--- src/rtl/pipelined_var_shifter.sv ---
// Two-stage variable shift/rotate (LSL, LSR, ASR, ROR) on a WIDTH-bit word; 2-cycle latency, 1 beat/cycle.
// Valid/ready on both sides with no skid buffer: in_ready is combinational from out_ready.
module pipelined_var_shifter #(
   parameter int WIDTH   = 8,
   parameter int SHAMT_W = 4
) (
   input  logic               clk,
   input  logic               rst,
   input  logic               in_valid,
   output logic               in_ready,
   input  logic [WIDTH-1:0]   in_data,
   input  logic [SHAMT_W-1:0] in_shamt,
   input  logic [1:0]         in_mode,
   output logic               out_valid,
   input  logic               out_ready,
   output logic [WIDTH-1:0]   out_data,
   output logic               out_zero
);

   localparam int LG = $clog2(WIDTH);
   localparam int LO = LG / 2;

   typedef enum logic [1:0] {
      LSL = 2'b00,
      LSR = 2'b01,
      ASR = 2'b10,
      ROR = 2'b11
   } mode_e;

   typedef struct packed {
      logic [WIDTH-1:0] data;
      mode_e            mode;
      logic [LO-1:0]    rest;
   } s1_t;

   // One shift layer by a fixed, nonzero distance s.
   function automatic logic [WIDTH-1:0] layer(input logic [WIDTH-1:0] d,
                                              input mode_e m, input int s);
      case (m)
         LSL:     return d << s;
         LSR:     return d >> s;
         ASR:     return $signed(d) >>> s;
         default: return (d >> s) | (d << (WIDTH - s));
      endcase
   endfunction

   logic             s1_valid;
   s1_t              s1;
   s1_t              s1_nxt;
   logic [WIDTH-1:0] s2_nxt;
   logic             s2_ready;
   logic             ovf;

   assign s2_ready = !out_valid || out_ready;
   assign in_ready = !s1_valid || s2_ready;

   always_comb begin
      s1_nxt.data = in_data;
      s1_nxt.mode = mode_e'(in_mode);
      s1_nxt.rest = in_shamt[LO-1:0];
      for (int k = LO; k < LG; k++)
         if (in_shamt[k]) s1_nxt.data = layer(s1_nxt.data, mode_e'(in_mode), 1 << k);
      ovf = |in_shamt[SHAMT_W-1:LG];
      // Overflowed shifts saturate here; clearing the residual keeps stage 2 a no-op.
      if (ovf && mode_e'(in_mode) != ROR) begin
         s1_nxt.rest = '0;
         s1_nxt.data = (mode_e'(in_mode) == ASR) ? {WIDTH{in_data[WIDTH-1]}} : '0;
      end
   end

   always_comb begin
      s2_nxt = s1.data;
      for (int k = 0; k < LO; k++)
         if (s1.rest[k]) s2_nxt = layer(s2_nxt, s1.mode, 1 << k);
   end

   always_ff @(posedge clk) begin
      if (rst) begin
         s1_valid  <= 1'b0;
         s1        <= '0;
         out_valid <= 1'b0;
         out_data  <= '0;
         out_zero  <= 1'b0;
      end else begin
         if (in_ready) begin
            s1_valid <= in_valid;
            if (in_valid) s1 <= s1_nxt;
         end
         if (s2_ready) begin
            out_valid <= s1_valid;
            if (s1_valid) begin
               out_data <= s2_nxt;
               out_zero <= ~|s2_nxt;
            end
         end
      end
   end

endmodule

--- config.mk ---
export PLATFORM = ihp-sg13g2
export DESIGN_NAME = pipelined_var_shifter
export DESIGN_NICKNAME = d
export VERILOG_FILES = /design/src/rtl/pipelined_var_shifter.sv
export SDC_FILE = /design/constraint.sdc
export NUM_CORES = 1
export LEC_CHECK = 0
export BUFFER_PORTS_ARGS = -buffer_cell sg13g2_buf_4
export CORE_MARGIN = 25
export CORE_UTILIZATION = 60
export DETAILED_ROUTE_END_ITERATION = 8
export PLACE_DENSITY = 0.83
export SYNTH_ARGS = -nofsm -noshare
export SYNTH_HDL_FRONTEND = slang
export SYNTH_SLANG_ARGS = --single-unit
--- constraint.sdc ---
create_clock -name clk -period 3 [get_ports clk]
set_input_delay 0.6 -clock clk [delete_from_list [all_inputs] [get_ports clk]]
set_output_delay 0.6 -clock clk [all_outputs]
set_load 0.005 [all_outputs]
==> results of run 1 <==
-- layer usage --
layer / wire (µm) / GRT usage, % / vias to the layer above
Metal5: 0 / 0 / -
Metal4: 291 / 0 / 0
Metal3: 2360 / 8.45 / 52
Metal2: 3190 / 15.8 / 704
Metal1: - / - / 834
-- where the power goes --
part / internal [mW] / switching, mW / total (mW)
combinational: 0.0584 / 0.0621 / 0.120
sequential: 0.416 / 0.00881 / 0.425
clock: 0.0634 / 0.0652 / 0.129
-- synth_stat cells (all sizes together) --
| master | n |
|---|---|
| nand3b | 4 |
| or2 | 4 |
| inv | 14 |
| nand2 | 24 |
| a221oi | 10 |
| and2 | 7 |
| dfrbpq | 22 |
| nand2b | 7 |
| buf | 11 |
| nor3 | 3 |
| a21o | 1 |
| nor2 | 14 |
| or3 | 2 |
| o21ai | 13 |
| or4 | 1 |
| a21oi | 21 |
| tiehi | 1 |
| nor2b | 5 |
| nand4 | 3 |
| a22oi | 11 |
| nand3 | 7 |
| mux2 | 19 |
-- final timing paths --
kind / endpoint / slack (ns) / cells after the start
hold / removal: out_data[1] / 0.31 / 2
setup reg to reg: out_zero / 1.86 / 5
setup / recovery: in_ready / 1.37 / 4
hold reg to reg: out_data[1] / 0.31 / 2
-- flip-flops by register name (all words and copies together), names as in the netlist --
name	cells
s1	11
out_data	8
out_valid	1
out_zero	1
s1_valid	1
-- per-stage QoR --
stage | setup slack (ns) | std cells | hold slack (ns)
6_report | 1.37 | 261 | 0.308
5_1_grt | 1.34 | 261 | 0.327
4_1_cts | 1.38 | 261 | 0.311
3_5_place_dp | 1.24 | 254 | 0.299
3_3_place_gp | 1.35 | 254 | 0.289
2_1_floorplan | 1.56 | 225 | 0.281
-- critical path, delay by kind of cell --
kind	cells	cell delay [ns]
AND/OR/NAND/NOR	2	0.28
buffers and inverters	2	0.15
-- area by class of cell --
type / count / area [µm²]
Sequential cell: 22 / 1080
Clock inverter: 2 / 10.9
Timing Repair Buffer: 40 / 494
Tie cell: 22 / 160
Inverter: 14 / 76.2
Fill cell: 221 / 1180
Multi-Input combinational cell: 156 / 1660
Clock buffer: 5 / 72.6
-- cells by family after synthesis --
logic type	share of synthesized area, %
AND/OR/NAND/NOR	24.2
AO/OA/AOI/OAI	20.1
buffers and inverters	7.29
flip-flops	36.4
multiplexers	11.8
other	0.245
==> run summary, run 1 <==
post-CTS sizing -> 0
H-tree Lvls -> 2
final setup fails -> 0
placed cell areas -> 3470 µm²
Yosys top cell by area -> dfrbpq_1
vias in the first global route -> 1551
Ant. Diodes -> 0
drt initial violations -> 146
# Taps -> 0
CP peak stage delay -> 0.16 ns
worst-path fanout max -> 4
I/O pin count -> 29
Worst setup startpoint -> out_ready
placeable core region -> 4740 µm²
Post-Syn Area -> 2960 µm²
slew of the pin with the lowest slew margin -> 0.182 ns
largest cells by area after synthesis -> dfrbpq_1 (36%), mux2_1 (10%), a21oi_1 (5.8%), nand2_1 (5.6%), a221oi_1 (4.9%)
status -> finished clean
gr ovfl total -> 0
setup TNS -> 0 ns
worst r2r src -> s1[1]
final design area excluding fillers -> 3550 µm²
Cell Pwr Density -> 190 nW/µm²
number of distinct library cells after synthesis -> 31
RSZ-0062 raised after global routing -> false
worst hold path class -> flop to flop
cell count after synthesis -> 204
Worst VDD drop -> 2630 µV
WL final -> 5840 µm
Leakage Power -> 93.7 nW
via/cell ratio -> 6.09
Clock Tree Buf Depth -> 2
CP arrival -> 1.03 ns
row count -> 18
Die Wd -> 120 µm
largest net degree at the start of global routing -> 9
clk sinks -> 22
initial antenna violation count -> 0
power consumption -> 0.674 mW
post-route clock period utilization -> 54.2%
Slew Limit Fails -> 0
endpoint class of the critical path -> primary output
commonest cells after routing, fill and taps aside -> buf_4 (33), nand2_1 (23), dfrbpq_1 (22), tiehi (22), a21oi_1 (19)
Post-CTS Setup Repair Bufs -> 0
DIE AREA -> 14500 µm²
CP cell instances -> buf_4, nand2b_2, or2_1, buf_4
Synth Register Bits -> 22
clock-pin transition on the worst setup and hold timing paths -> 0.04 ns
HPWL Detailed -> 4860 µm
share of the synthesized area in the top cell type -> 36.4%
CP dominant cell by count -> buf_4
Final #Nets -> 279
die height -> 120 µm
Period minus WS final -> 1.63 ns
max_cap viols -> 0
DRT antenna net count -> 0
beginning of the worst hold path -> out_data[1]
Vias -> 1590
Synth Warn # -> 1
required time of the critical path -> 2.40 ns
CP startpoint kind -> primary input
drt wl/cell -> 22.4 µm
pins over their fanout limit -> 0
CTS tree -> built
Mapped Avg Cell Area -> 14.5 µm²
First-pass DRT Iterations -> 4
Area growth, synth to finish -> 19.9%
fin util -> 75.0%
share of cells above drive strength 1 -> 16.1%
Slew headroom -> 92.7%
DRC violations left -> 0
first-pass GRT wire length -> 9370 µm
CTS Hold Bufs -> 0
Worst-Skew Late Latency -> 0.19 ns
GR Util All Layers -> 5.83%
kind of critical path -> primary input to primary output
CTS buffer count -> 5
Max Freq -> 0.615 GHz
post-synthesis sequential area ratio -> 36.4%
Port Buf Inserts -> 28
clk_skew -> 0.00613 ns
critical path's slowest cell -> or2_1
GPL Wtd Cong -> 0.494
starting density of the core -> 62.6%
final hold violations -> 0
commonest non-fill, non-tap cell in the layout -> buf_4
CTS root buf -> buf_4
No activity file was read; power rests on OpenSTA's default activity.
==> inputs of run 2 (changes only) <==
CORE_UTILIZATION = 57   (was 60)
PLACE_DENSITY = 0.79   (was 0.83)
clock period = 1.5 ns   (was 3 ns; I/O delays follow)
==> run 2 against run 1 <==
Against the previous run:
- final cell count increased by 0.77%
- utilization fell by 1.7 points
- clock power is 95% higher
- sequential share of layout area decreased by 0.14 points
- first-iteration DRC count shrank 36%
- sequential cell count stayed put
- clock-buffer cell count stayed put
- worst hold slack worse by 0.054 ns
- global-route usage fell by 0.44 points
- critical endpoint is now out_zero
- largest power group unchanged
- highest routed layer unchanged
==> run summary, run 2 (synthesized netlist as in run 1, its figures left out) <==
share of cells above drive strength 1 -> 16.3% (+0.26 points)
Port Buf Inserts -> 28 (unchanged)
reg-to-reg slack, setup -> 0.36 ns (-1.50 ns)
Final #Nets -> 281 (+0.72%)
CP peak stage delay -> 0.23 ns (+0.07 ns)
Post-CTS Setup Repair Bufs -> 0 (unchanged)
placeable core region -> 4870 µm² (+2.8%)
post-route clock period utilization -> 76.2%
Slew headroom -> 92.3% (-0.47 points)
pins over their fanout limit -> 0 (unchanged)
required time of the critical path -> 1.56 ns (-0.84 ns)
commonest non-fill, non-tap cell in the layout -> buf_4
setup TNS -> 0 ns (unchanged)
drt initial violations -> 94 (-36%)
commonest cells after routing, fill and taps aside -> buf_4 (33), nand2_1 (23), dfrbpq_1 (22), tiehi (22), a21oi_1 (19)
fin util -> 73.3% (-1.7 points)
GR Util All Layers -> 5.39% (-0.44 points)
path length in cells of the critical path -> 5 (+1)
Worst-Skew Late Latency -> 0.19 ns (about the same)
Die Wd -> 122 µm (+1.5%)
Layout Cells excl Fill -> 263 (+0.77%)
H-tree Lvls -> 2 (unchanged)
critical path's slowest cell -> dfrbpq_1
clk_skew -> 0.00395 ns (-0.00218 ns)
max FFs per register -> 11 (unchanged)
GPL Wtd Cong -> 0.503 (+1.8%)
beginning of the worst hold path -> rst
clock-pin transition on the worst setup and hold timing paths -> 0.04 ns (about the same)
placed insts -> 256 (+0.79%)
status -> finished clean
row count -> 18 (unchanged)
largest reg by FF count -> s1
Period minus WS final -> 1.14 ns
die height -> 122 µm (+1.5%)
power consumption -> 1.34 mW (+98%)
initial antenna violation count -> 0 (unchanged)
max_cap viols -> 0 (unchanged)
CTS root buf -> buf_4
WL final -> 5470 µm (-6.4%)
Vias -> 1610 (+1.3%)
Cell Pwr Density -> 375 nW/µm² (+98%)
worst r2r src -> s1[1]
drt wl/cell -> 20.8 µm (-7.1%)
HPWL Detailed -> 4550 µm (-6.5%)
final design area excluding fillers -> 3570 µm² (+0.46%)
starting density of the core -> 60.9% (-1.7 points)
# Taps -> 0 (unchanged)
endpoint class of the critical path -> flop
CTS buffer count -> 5 (unchanged)
first-pass GRT wire length -> 9090 µm (-3.0%)
Area growth, synth to finish -> 20.5%
via/cell ratio -> 6.12 (+0.49%)
First-pass DRT Iterations -> 4 (unchanged)
Worst VDD drop -> 4660 µV (+77%)
reg-to-reg critical path endpoint -> out_zero
Buf/Inv on CP -> 0 (-2)
RSZ-0062 raised after global routing -> false
final setup fails -> 0 (unchanged)
post-CTS sizing -> 0 (unchanged)
Leakage Power -> 106 nW (+13%)
gr ovfl total -> 0 (unchanged)
CTS Hold Bufs -> 0 (unchanged)
CP arrival -> 1.20 ns (+0.17 ns)
largest net degree at the start of global routing -> 9 (unchanged)
I/O pin count -> 29 (unchanged)
kind of critical path -> flop to flop
final hold violations -> 0 (unchanged)
worst hold path class -> primary input to flop
clk sinks -> 22 (unchanged)
Ant. Diodes -> 0 (unchanged)
CP startpoint kind -> flop
Top Registers -> s1 (11), out_data (8)
DRC violations left -> 0 (unchanged)
DRT antenna net count -> 0 (unchanged)
Clock Tree Buf Depth -> 2 (unchanged)
Worst setup startpoint -> s1[1]
worst-path fanout max -> 7 (+3)
CTS tree -> built
placed cell areas -> 3490 µm² (+0.47%)
CP cell instances -> or2_1, mux2_1, a21oi_2, or4_1, o21ai_1
vias in the first global route -> 1516 (-2.3%)
DIE AREA -> 14900 µm² (+3.1%)
end of the critical path -> out_zero
CP top delay family -> simple AND/OR/NAND/NOR gates
Max Freq -> 0.875 GHz
slew of the pin with the lowest slew margin -> 0.194 ns (+0.0117 ns)
Slew Limit Fails -> 0 (unchanged)
R2R depth -> 5 (unchanged)
## run 2: layout make-up
type / instances / area (µm²)
repair buffers: 42 / 510
clock inverters: 2 / 10.9
tie cells: 22 / 160
inverters: 14 / 76.2
clock buffers: 5 / 72.6
flip-flops and latches: 22 / 1080
multi-input cells: 156 / 1660
fillers: 208 / 1300
## run 2: through the flow
| stage | hold slack, ns | setup slack, ns |
|---|---|---|
| 2_1_floorplan | 0.281 | 0.461 |
| 3_3_place_gp | 0.284 | 0.298 |
| 3_5_place_dp | 0.295 | 0.282 |
| 4_1_cts | 0.249 | 0.348 |
| 5_1_grt | 0.239 | 0.263 |
| 6_report | 0.254 | 0.357 |
## run 2: per-layer routing
layer,GRT usage (%),routed length [µm],vias to the layer above
Metal1,-,-,839
Metal2,14.7,2910,727
Metal3,7.73,2330,44
Metal4,0,222,0
Metal5,0,0,-
## run 2: worst min-delay path by stage
stage,end,depth (start not counted)
after floorplan,out_zero,2
after global placement,s1[0],2
after detailed placement,out_data[5],2
after CTS,out_data[2],2
after global routing,out_data[5],2
final,out_data[2],2
## run 2: worst reg2reg max path, delay by kind of cell, from the launching register on
family / cells / stage delay, ns
AND/OR/NAND/NOR: 2 / 0.42
flip-flops: 1 / 0.23
multiplexers: 1 / 0.19
AO/OA/AOI/OAI: 2 / 0.17
## run 2: report_power, final
group | internal (mW) | switching [mW]
Combinational | 0.118 | 0.121
Clock | 0.127 | 0.124
Sequential | 0.833 | 0.0160
Total | 1.08 | 0.261
==> inputs of run 3 (changes only) <==
clock period = 1.1 ns   (was 1.5 ns; I/O delays follow)
==> run 3 against run 2 <==
Against the previous run:
- power increased by 38%
- sequential cell count unchanged
- design area rose by 3.4%
- register-to-register slack lost 0.29 ns
- critical path type unchanged
==> run summary, run 3 (synthesized netlist as in run 1, its figures left out) <==
status -> finished clean
required time of the critical path -> 1.16 ns (-0.40 ns)
most used routing layer -> Metal2
placeable core region -> 4870 µm² (unchanged)
clk_skew -> 0.00326 ns (-0.000689 ns)
Metal4 usage -> 0% (unchanged)
die height -> 122 µm (unchanged)
Vias -> 1706 (+6.0%)
starting density of the core -> 60.9% (unchanged)
max FFs per register -> 11 (unchanged)
row count -> 18 (unchanged)
storage element area -> 1080 µm² (+0.51%)
I/O pin count -> 29 (unchanged)
share of cells above drive strength 1 -> 17.9% (+1.5 points)
worst-path fanout max -> 5 (-2)
Final #Nets -> 292 (+3.9%)
DRC violations left -> 0 (unchanged)
Leakage Power -> 100 nW (-5.7%)
final hold violations -> 0 (unchanged)
Worst VDD drop -> 8670 µV (+86%)
First-pass DRT Iterations -> 4 (unchanged)
drt wl/cell -> 22.1 µm (+6.4%)
endpoint class of the critical path -> flop
Area growth, synth to finish -> 24.5%
Metal3 usage -> 8.18% (+0.44 points)
Clock Tree Buf Depth -> 2 (unchanged)
kind of critical path -> flop to flop
Slew headroom -> 93.4% (+1.1 points)
pins over their fanout limit -> 0 (unchanged)
largest reg by FF count -> s1
Max Freq -> 0.972 GHz (+11%)
Cell Pwr Density -> 501 nW/µm² (+33%)
slew of the pin with the lowest slew margin -> 0.165 ns (-0.0287 ns)
GPL Wtd Cong -> 0.517 (+2.8%)
DIE AREA -> 14900 µm² (unchanged)
initial antenna violation count -> 0 (unchanged)
HPWL Detailed -> 4930 µm (+8.4%)
Die Wd -> 122 µm (unchanged)
# Taps -> 0 (unchanged)
post-route clock period utilization -> 93.6% (+17 points)
reg-to-reg slack, setup -> 0.07 ns (-0.29 ns)
commonest cells after routing, fill and taps aside -> buf_4 (33), nand2_1 (23), tiehi (22)
drt initial violations -> 124 (+32%)
CTS root buf -> buf_4
WL final -> 6060 µm (+11%)
commonest non-fill, non-tap cell in the layout -> buf_4
Slew Limit Fails -> 0 (unchanged)
GR Util All Layers -> 5.82% (+0.43 points)
CP arrival -> 1.09 ns (-0.11 ns)
worst hold path class -> primary input to flop
max_cap viols -> 0 (unchanged)
Period minus WS final -> 1.03 ns (-0.114 ns)
Metal2 GRT Util -> 16.1% (+1.4 points)
final setup fails -> 0 (unchanged)
DRT antenna net count -> 0 (unchanged)
Port Buf Inserts -> 28 (unchanged)
clock-pin transition on the worst setup and hold timing paths -> 0.04 ns (about the same)
Ant. Diodes -> 0 (unchanged)
first-pass GRT wire length -> 9870 µm (+8.6%)
placed insts -> 267 (+4.3%)
largest net degree at the start of global routing -> 9 (unchanged)
clk sinks -> 22 (unchanged)
CTS buffer count -> 5 (unchanged)
gr ovfl total -> 0 (unchanged)
multi-input logic area -> 1660 µm² (unchanged)
vias in the first global route -> 1668 (+10%)
CTS tree -> built
via/cell ratio -> 6.23 (+1.7%)
H-tree Lvls -> 2 (unchanged)
Top Registers -> s1 (11), out_data (8)
Layout Cells excl Fill -> 274 (+4.2%)
setup TNS -> 0 ns (unchanged)
CTS Hold Bufs -> 0 (unchanged)
Worst-Skew Late Latency -> 0.19 ns (about the same)
Filler cells -> 212 (+1.9%)
CP startpoint kind -> flop
-- run 3: changes by cell type in the layout (fill, tap and decap cells not counted) --
cell	delta
buf_1	+8
dfrbpq_1	-3
dfrbpq_2	+3
buf_8	+2
buf_2	+1
-- run 3: stage by stage --
stage / hold WS (ns) / setup WS [ns] / total power [mW] / cell area (µm²) / utilization, %
after floorplan: 0.279 / 0.0957 / 1.39 / 3120 / -
after detailed placement: 0.296 / 0.0218 / 1.51 / 3600 / 73.9
final: 0.204 / 0.0707 / 1.85 / 3690 / 75.8
after global placement: 0.289 / 0.0505 / 1.50 / 3600 / 73.9
after global routing: 0.201 / -0.00142 / 1.93 / 3690 / 75.8
after CTS: 0.202 / 0.00733 / 1.85 / 3680 / 75.6
-- run 3: worst paths after layout --
| kind | endpoint | depth (start not counted) | from |
|---|---|---|---|
| worst min-delay path | s1_valid | 3 | in_valid |
| worst max register to register | out_zero | 5 | s1[2] |
| worst max-delay path | out_zero | 5 | s1[2] |
| worst min register to register | out_data[6] | 2 | out_data[6] |
-- run 3: where the power goes --
group / switching [mW] / total (mW) / internal [mW]
Clock: 0.162 / 0.335 / 0.173
Combinational: 0.176 / 0.350 / 0.174
Sequential: 0.0238 / 1.16 / 1.14
-- run 3: final cells by class --
class                   instances  area share, %
repair buffers                 53           16.9
clock buffers                   5           1.97
flip-flops and latches         22           29.4
inverters                      14           2.07
multi-input cells             156           45.1
tie cells                      22           4.33
clock inverters                 2          0.295
-- run 3: layer usage --
layer	wire length, µm	vias up	part of all wire [%]
Metal1	-	869	-
Metal5	0	-	0
Metal3	2360	91	39
Metal2	3260	746	54
Metal4	442	0	7.3
-- run 3: critical path, stage by stage (launching register included) --
cell and delay [ns]:
dfrbpq_2 0.20, or2_1 0.16, mux2_1 0.16, a21oi_2 0.07, or4_1 0.21, o21ai_1 0.09
-- run 3: what timing repair did --
item / in CTS / in global routing
setup endpoints to repair: 0 / 3
resized for setup: 0 / 5
setup buffers: 0 / 1
